### config.mk
export PLATFORM = ihp-sg13g2
export DESIGN_NAME = tdm_demux_1x4
export DESIGN_NICKNAME = d
export VERILOG_FILES = /design/src/rtl/tdm_demux_1x4.sv
export SDC_FILE = /design/constraint.sdc
export NUM_CORES = 1
export LEC_CHECK = 0
export ABC_AREA = 1
export BUFFER_PORTS_ARGS = -buffer_cell sg13g2_buf_1
export CORE_ASPECT_RATIO = 0.75
export CORE_MARGIN = 20
export CORE_UTILIZATION = 30
export DETAILED_ROUTE_END_ITERATION = 16
export PLACE_DENSITY = 0.61
export SYNTH_ARGS = -nofsm -noshare
export SYNTH_HDL_FRONTEND = slang
export SYNTH_SLANG_ARGS = --single-unit
export TNS_END_PERCENT = 1
### constraint.sdc
create_clock -name clk -period 2.2 [get_ports clk]
set_clock_uncertainty 0.2 [all_clocks]
set_input_delay 0.22 -clock clk [delete_from_list [all_inputs] [get_ports clk]]
set_output_delay 0.22 -clock clk [all_outputs]
set_load 0.1 [all_outputs]
### src/rtl/tdm_demux_1x4.sv
// ============================================================================
// Module  : tdm_demux_1x4
// Brief   : 4-slot TDM receive demux. It locks onto frame_sync and presents
//           each complete frame on y0..y3 with a one-cycle out_valid pulse.
//           Define TDM_DEMUX_PARITY_EN to add per-frame even-parity checking
//           through the din_par and par_err ports.
// Rev     : 1.0  initial release
// ============================================================================
`default_nettype none

module tdm_demux_1x4 #(
  parameter int WIDTH     = 8,
  parameter int SYNC_LOSS = 2
) (
  input  logic             clk,
  input  logic             rst,
  input  logic [WIDTH-1:0] din,
  input  logic             din_valid,
  input  logic             frame_sync,
`ifdef TDM_DEMUX_PARITY_EN
  input  logic             din_par,
  output logic             par_err,
`endif
  output logic [WIDTH-1:0] y0,
  output logic [WIDTH-1:0] y1,
  output logic [WIDTH-1:0] y2,
  output logic [WIDTH-1:0] y3,
  output logic             out_valid,
  output logic             locked,
  output logic [1:0]       slot,
  output logic             sync_err
);

  localparam int           CW          = $clog2(SYNC_LOSS + 1);
  localparam logic [CW:0]  c_sync_loss = (CW+1)'(SYNC_LOSS);
  localparam logic [0:0]   c_hunt      = 1'b0;
  localparam logic [0:0]   c_locked    = 1'b1;

  logic [0:0]       r_state, w_state_nx;
  logic [1:0]       r_slot, w_slot_nx;
  logic [CW-1:0]    r_err_cnt, w_err_nx;
  logic [CW:0]      w_err_inc;
  logic             w_lose;
  logic             w_cap;
  logic [1:0]       w_cap_idx;
  logic             w_complete;
  logic             w_mis;
  logic [WIDTH-1:0] r_sh0, r_sh1, r_sh2;

  assign w_err_inc = {1'b0, r_err_cnt} + (CW+1)'(1);
  assign w_lose    = (w_err_inc >= c_sync_loss);

  // State register
  always_ff @(posedge clk or posedge rst) begin
    if (rst) begin
      r_state   <= c_hunt;
      r_slot    <= 2'd0;
      r_err_cnt <= '0;
    end else begin
      r_state   <= w_state_nx;
      r_slot    <= w_slot_nx;
      r_err_cnt <= w_err_nx;
    end
  end

  // Next-state logic
  always_comb begin
    w_state_nx = r_state;
    w_slot_nx  = r_slot;
    w_err_nx   = r_err_cnt;
    w_cap      = 1'b0;
    w_cap_idx  = 2'd0;
    w_complete = 1'b0;
    w_mis      = 1'b0;
    if (din_valid) begin
      case (r_state)
        c_hunt: begin
          if (frame_sync) begin
            w_state_nx = c_locked;
            w_slot_nx  = 2'd1;
            w_cap      = 1'b1;
          end
        end
        default: begin
          if (frame_sync && (r_slot != 2'd0)) begin
            w_mis = 1'b1;
            if (w_lose) begin
              w_state_nx = c_hunt;
              w_slot_nx  = 2'd0;
              w_err_nx   = '0;
            end else begin
              w_err_nx  = w_err_inc[CW-1:0];
              w_slot_nx = 2'd1;
              w_cap     = 1'b1;
            end
          end else if (r_slot == 2'd3) begin
            w_complete = 1'b1;
            w_slot_nx  = 2'd0;
            w_err_nx   = '0;
          end else begin
            w_cap     = 1'b1;
            w_cap_idx = r_slot;
            w_slot_nx = r_slot + 2'd1;
          end
        end
      endcase
    end
  end

  // Outputs decoded from registered state
  always_comb begin
    locked = (r_state == c_locked);
    slot   = r_slot;
  end

  always_ff @(posedge clk or posedge rst) begin
    if (rst) begin
      r_sh0     <= '0;
      r_sh1     <= '0;
      r_sh2     <= '0;
      y0        <= '0;
      y1        <= '0;
      y2        <= '0;
      y3        <= '0;
      out_valid <= 1'b0;
      sync_err  <= 1'b0;
    end else begin
      out_valid <= w_complete;
      sync_err  <= w_mis;
      if (w_cap) begin
        case (w_cap_idx)
          2'd0:    r_sh0 <= din;
          2'd1:    r_sh1 <= din;
          default: r_sh2 <= din;
        endcase
      end
      if (w_complete) begin
        y0 <= r_sh0;
        y1 <= r_sh1;
        y2 <= r_sh2;
        y3 <= din;
      end
    end
  end

`ifdef TDM_DEMUX_PARITY_EN
  logic w_bad;
  logic r_par_acc;

  assign w_bad = ^{din, din_par};

  // A slot-0 capture restarts the accumulator, so a discarded frame's flag never leaks.
  always_ff @(posedge clk or posedge rst) begin
    if (rst) begin
      r_par_acc <= 1'b0;
      par_err   <= 1'b0;
    end else begin
      par_err <= w_complete & (r_par_acc | w_bad);
      if (w_cap && (w_cap_idx == 2'd0))
        r_par_acc <= w_bad;
      else if (w_cap)
        r_par_acc <= r_par_acc | w_bad;
      else if (w_mis)
        r_par_acc <= 1'b0;
    end
  end
`endif

endmodule

`default_nettype wire

==> results of run 1 <==
## stage by stage
stage | cells | area [sq um] | utilization, % | setup WS [ns] | hold WS [ns]
floorplan | 208 | 4510 | - | 0.485 | 0.0641
global placement | 268 | 4880 | 33.9 | 0.729 | 0.0758
detailed placement | 268 | 4880 | 33.9 | 0.666 | 0.0786
CTS | 298 | 5820 | 40.4 | 0.657 | 0.0258
global route | 298 | 5820 | 40.4 | 0.542 | 0.0451
finish | 298 | 5820 | 40.4 | 0.636 | 0.0495
## cells in the mapped netlist
master / number / area, sq um
mux2_1: 24 / 435
nor2_1: 4 / 29.0
nand3_1: 10 / 90.7
buf_8: 2 / 47.2
a21oi_1: 2 / 18.1
nand2_1: 41 / 298
o21ai_1: 27 / 245
buf_4: 4 / 58.1
inv_1: 18 / 98.0
nand2_2: 5 / 54.4
dfrbpq_1: 62 / 3040
buf_2: 1 / 9.07
nor2b_2: 2 / 25.4
a21oi_2: 1 / 14.5
nor2_2: 1 / 10.9
buf_1: 1 / 7.26
nor3_1: 1 / 9.07
a22oi_1: 2 / 21.7
## area by class of cell
| cell class | instances | share of cell area, % |
|---|---|---|
| Clock inverter | 2 | 0.187 |
| Clock buffer | 17 | 12.9 |
| Multi-Input combinational cell | 120 | 21.5 |
| Timing Repair Buffer | 79 | 11.6 |
| Inverter | 18 | 1.68 |
| Sequential cell | 62 | 52.2 |
## logic make-up after synthesis
kind of cell	Yosys count	share of synthesized area, %
AND/OR/NAND/NOR	64	11.5
multiplexers	24	9.66
flip-flops	62	67.4
AO/OA/AOI/OAI	32	6.64
buffers and inverters	26	4.87
## registers in the layout, summed over array words and instances (netlist names)
signal,cells
y1,8
r_sh0,8
locked,1
r_sh2,8
r_err_cnt,1
y3,8
y2,8
y0,8
sync_err,1
out_valid,1
r_sh1,8
slot,2
## layer usage
metal	up-vias	wire (um)	track usage (%)
Metal4	0	86	0
Metal2	748	4130	10.6
Metal5	-	0	0
Metal3	19	3750	7.43
Metal1	919	-	-
## power groups by stage
stage                     clock network (W)  registers (W)  logic, W
final                               0.00149        0.00239   0.00171
after global routing                0.00155        0.00244   0.00182
after CTS                           0.00151        0.00240   0.00174
after detailed placement                  0        0.00241   0.00172
after global placement                    0        0.00241   0.00171
after floorplan                           0        0.00337  0.000459
## worst max-delay path, cell delays in order
cell	delay, ns
dlygate4sd3_1	0.34
buf_1	0.10
nand2_2	0.09
nor2_1	0.09
nand2_2	0.16
buf_1	0.18
buf_1	0.18
mux2_1	0.16
## path summary, 6_finish.rpt
path	startpoint	endpoint	slack, ns	cells after the start
worst max-delay path	din_valid	y2[7]	0.64	8
worst min-delay path	frame_sync	sync_err	0.05	4
worst max register to register	slot[1]	r_sh2[5]	0.69	7
worst min register to register	r_sh0[1]	r_sh0[1]	0.08	2
max in group asynchronous	rst	y0[5]	0.92	5
min in group asynchronous	rst	r_sh0[7]	0.36	3
## cell usage in the layout, fill, tap and decap left out, types with 4 or more instances in the layout
cell type      netlist  final
buf_1                1     68
dfrbpq_1            62     62
nand2_1             41     41
o21ai_1             27     27
mux2_1              24     24
inv_1               18     20
buf_16               0     16
dlygate4sd3_1        0     11
nand3_1             10     10
nand2_2              5      5
nor2_1               4      4
==> metrics.cfg, run 1 <==
[power]
power.share.clock_pct = 26.6
fraction_of_power_consumed_by_sequential_logic_pct = 42.8
power.density_mw_per_mm2 = 960
share_comb_of_total_power_pct = 30.6
p_leak_nw = 581
net-switching-power_w = 0.00192
p_int_w = 0.00366
power.total_w = 0.00559
vdd_ir_drop_max_uv = 8230
netSwitchingFraction_pct = 34.4

[sta]
fanout_violations = 1
grt_setup_unrepaired = no
timing.max_slew.rel_slack_pct = 82.2
worst_pin_slew_ns = 0.446
setup_violations = 0
post-route-period-util_pct = 71.1
final_period_minus_worst_setup_slack_ns = 1.56
maxClockFrequency_ghz = 0.640
final.setup.tns_ns = 0
finalMaxSlewViolations = 0
hold_viol = 0

[placed_design]
globalplace.congestion = 0.517
hpwlAfterDp_um = 6070
place.port_buffers = 48

[clock_network]
cts.repair.resized = 0
cts.root.buffer_cell = buf_8
cts_max_path_buffers = 2
cts-buffers-inserted = 17
path_clk_slew_ns = 0.03
cts_hold_buf = 11
clock_net_sink_count = 62
count_of_buffers_added_by_post_cts_timing_repair_for_setup = 0
worst_skew_late_latency_ns = 0.29
cts_max_level = 4
tritoncts_clock_tree = done

[setup_path]
critical_path.max_fanout = 8
critPathKind = in2reg
worstSetupStartpointType = input port
cp_data_arrival_time_ns = 1.54
critPathRequiredTime_ns = 2.17
critical_path_end_type = flip-flop

[cells_and_area]
final.fill_count = 860
n_antenna_cell = 0
multiInputGateArea_sq_mm = 0.00125
area.growth.synth_to_final_pct = 29.1
drive_gt1_share_pct = 8.72
sequential_cell_area_sq_mm = 0.00304
final_nets = 310

[route]
detailroute.via_count = 1686
drtPass1Iterations = 4
routed_wl_um = 7980
avgRoutedWirePerCell_um = 26.8
antenna_violating_nets_left = 0
first_iter_violations = 66
drt-vias-per-instance = 5.66
number_of_remaining_drc_errors = 0

[floorplanning]
design.die.area_sq_mm = 0.0265
chipWidth_um = 182
floorplan.initialDensity_pct = 31.3
floorplan.rows = 27
die-height_um = 146
ios = 49
core_area_sq_mm = 0.0144
tapcell.inserted = 0

[flow_run]
cap_violations = 0

[global_route]
grt_usage_pct = 4.41
global_route_wire_length_before_repair_um = 12500
first_global_vias = 1865
grt_max_degree = 17
antenna_found_initial = 0
overflow = 0

[status]
outcome = finished, violations left
violations = fanout limit

[min_path]
holdCritPathClass = in2reg

[synthesis]
yosysSeqAreaShare_pct = 67.4
synth.net_count = 220
synth-seq-cells = 62
syn-instance-count = 208
synthDistinctLibCells = 18
yosys_warnings = 1
postSynthAreaPerCell_sq_um = 21.7
synth.cell_area_sq_mm = 0.00451

Note: power is estimated with default switching activity, not from simulation.
==> inputs of run 2 (changes only) <==
Clock period 2.2 ns to 1.6 ns, I/O delays scaled along.
==> run 2 against run 1 <==
Compared with the run above: the run still ends with fanout limit unresolved; register-to-register slack worse by 0.47 ns; wire length barely moved; flip-flop and latch count stayed put; count of clock-buffer cells in the layout did not move; utilization rose by 0.53 points; die area unchanged; combinational power is 39% higher; critical endpoint is now r_sh1[0].
==> metrics.cfg, run 2 (same netlist as run 1, synthesis figures left out) <==
[floorplanning]
ios = 49  ; unchanged
floorplan.initialDensity_pct = 31.3  ; unchanged
chipWidth_um = 182  ; unchanged
floorplan.rows = 27  ; unchanged
design.die.area_sq_mm = 0.0265  ; unchanged
die-height_um = 146  ; unchanged
tapcell.inserted = 0  ; unchanged
core_area_sq_mm = 0.0144  ; unchanged

[setup_path]
timing.critical_path.slowest_cell_delay_ns = 0.36  ; was 0.34 ns
critPathKind = in2reg  ; unchanged
critical_path.max_fanout = 6  ; was 8
critical-path-slowest-cell = dlygate4sd3_1  ; unchanged
path_cells = dlygate4sd3_1 > buf_1 > nor2b_2 > nor2b_2 > nand3_1 > buf_1 > o21ai_1  ; was dlygate4sd3_1 > buf_1 > nand2_2 > nor2_1 > nand2_2 > buf_1 > buf_1 > mux2_1
cp_data_arrival_time_ns = 1.35  ; was 1.54 ns
worstSetupStartpointType = input port  ; unchanged
timing.critical_path.depth = 7  ; was 8
reg2regPathDepth = 6  ; was 7
crit_path_leading_delay_family = buffers and inverters  ; unchanged
timing.critical_path.buf_inv = 3  ; was 4
critPathRequiredTime_ns = 1.55  ; was 2.17 ns
worst-r2r-setup-slack_ns = 0.22  ; was 0.69 ns
critical_path_end_type = flip-flop  ; unchanged

[global_route]
globalRoute.busiestLayer = Metal2  ; unchanged
grtUsagemetal3_pct = 7.65  ; was 7.43%
grt_usage_pct = 4.43  ; was 4.41%
groute.layer.metal4.usage_pct = 0  ; unchanged
grt_max_degree = 17  ; unchanged
global_route_wire_length_before_repair_um = 12700  ; was 12500 um
antenna_found_initial = 0  ; unchanged
first_global_vias = 1891  ; was 1865
grtUsagemetal2_pct = 10.4  ; was 10.6%
overflow = 0  ; unchanged

[cells_and_area]
final_nets = 315  ; was 310
final.fill_count = 866  ; was 860
layout_common_cells = 65 x buf_1, 62 x dfrbpq_1, 41 x nand2_1  ; was 68 x buf_1, 62 x dfrbpq_1, 41 x nand2_1
n_antenna_cell = 0  ; unchanged
area.growth.synth_to_final_pct = 30.8  ; was 29.1%
layout.cells.most_common = buf_1  ; unchanged
drive_gt1_share_pct = 11.2  ; was 8.72%

[min_path]
holdCritPathClass = reg2reg  ; was in2reg
worstHoldPathCells = 2  ; was 4

[clock_network]
cts_max_path_buffers = 2  ; unchanged
worst_skew_late_latency_ns = 0.29  ; about the same
cts_max_level = 4  ; unchanged
clock_net_sink_count = 62  ; unchanged
cts.root.buffer_cell = buf_8  ; unchanged
tritoncts_clock_tree = done  ; unchanged
count_of_buffers_added_by_post_cts_timing_repair_for_setup = 0  ; unchanged
path_clk_slew_ns = 0.03  ; about the same
cts-buffers-inserted = 17  ; unchanged

[power]
power.share.clock_pct = 26.6  ; about the same
fraction_of_power_consumed_by_sequential_logic_pct = 42.7  ; was 42.8%
power.total_w = 0.00771  ; was 0.00559 W
netSwitchingFraction_pct = 34.4  ; about the same
net-switching-power_w = 0.00265  ; was 0.00192 W
p_int_w = 0.00506  ; was 0.00366 W
share_comb_of_total_power_pct = 30.8  ; was 30.6%
vdd_ir_drop_max_uv = 15700  ; was 8230 uV
power.density_mw_per_mm2 = 1310  ; was 960 mW/mm^2
p_leak_nw = 577  ; was 581 nW

[flow_run]
cap_violations = 0  ; unchanged

[route]
drtPass1Iterations = 4  ; unchanged
antenna_violating_nets_left = 0  ; unchanged
drt-vias-per-instance = 5.61  ; was 5.66
first_iter_violations = 57  ; was 66
routed_wl_um = 7970  ; was 7980 um
detailroute.via_count = 1701  ; was 1686
avgRoutedWirePerCell_um = 26.3  ; was 26.8 um
number_of_remaining_drc_errors = 0  ; unchanged

[sta]
worst_pin_slew_ns = 0.441  ; was 0.446 ns
finalMaxSlewViolations = 0  ; unchanged
final_period_minus_worst_setup_slack_ns = 1.40
setup_violations = 0  ; unchanged
final.setup.tns_ns = 0  ; unchanged
grt_setup_unrepaired = no  ; unchanged
post-route-period-util_pct = 87.6
fanout_violations = 1  ; unchanged
timing.max_slew.rel_slack_pct = 82.4  ; was 82.2%
maxClockFrequency_ghz = 0.713
hold_viol = 0  ; unchanged

[status]
outcome = finished, violations left  ; unchanged
violations = fanout limit  ; unchanged

[placed_design]
place.port_buffers = 48  ; unchanged
globalplace.congestion = 0.525  ; was 0.517
hpwlAfterDp_um = 6190  ; was 6070 um

run 2: changes by cell type in the layout (fill, tap and decap cells not counted), sizes merged:
cell,change
buf,+4
dlygate4sd3,+1
run 2: layout make-up:
cell class / count / area, sq um / area share (%)
sequential: 62 / 3040 / 51.5
multi-input combinational: 120 / 1250 / 21.2
clock buffer: 17 / 749 / 12.7
timing repair buffer: 84 / 748 / 12.7
inverter: 18 / 99.8 / 1.69
clock inverter: 2 / 10.9 / 0.185
run 2: metrics by stage:
stage	worst slack (ns)	instance area, sq um	std cells	hold WS (ns)	utilization (%)
after floorplan	0.169	4510	208	0.0641	-
after detailed placement	0.243	4940	272	0.0805	34.3
after CTS	0.187	5900	303	0.0888	40.9
after global placement	0.283	4940	272	0.0767	34.3
after global routing	0.0972	5900	303	0.0902	40.9
final	0.198	5900	303	0.0849	40.9
run 2: power groups by stage:
stage	logic (W)	registers, W	clock network, W
after floorplan	0.000631	0.00463	0
after global placement	0.00237	0.00331	0
after detailed placement	0.00238	0.00332	0
after CTS	0.00241	0.00331	0.00208
after global routing	0.00252	0.00335	0.00214
final	0.00237	0.00329	0.00205
run 2: path summary, 6_finish.rpt:
| check | start | end |
|---|---|---|
| hold reg to reg | r_sh0[3] | r_sh0[3] |
| setup / recovery | frame_sync | r_sh1[0] |
| setup reg to reg | slot[0] | r_sh1[0] |
| hold / removal | r_sh0[3] | r_sh0[3] |
| max in group asynchronous | rst | y1[5] |
| min in group asynchronous | rst | y3[3] |
run 2: repair_timing:
action | 4_1_cts | 5_1_grt
hold buffers | 12 | 0
gates resized for setup | 0 | 0
hold endpoints to repair | 39 | 0
run 2: worst min-delay path: stages (launching register included):
cell      delay (ns)
dfrbpq_1        0.17
nand2_1         0.04
nand2_1         0.04
run 2: metal layers:
metal | routed length, um | vias to the layer above | share of wire (%)
Metal5 | 0 | - | 0
Metal4 | 21 | 0 | 0.26
Metal3 | 3860 | 4 | 48
Metal2 | 4090 | 773 | 51
Metal1 | - | 924 | -
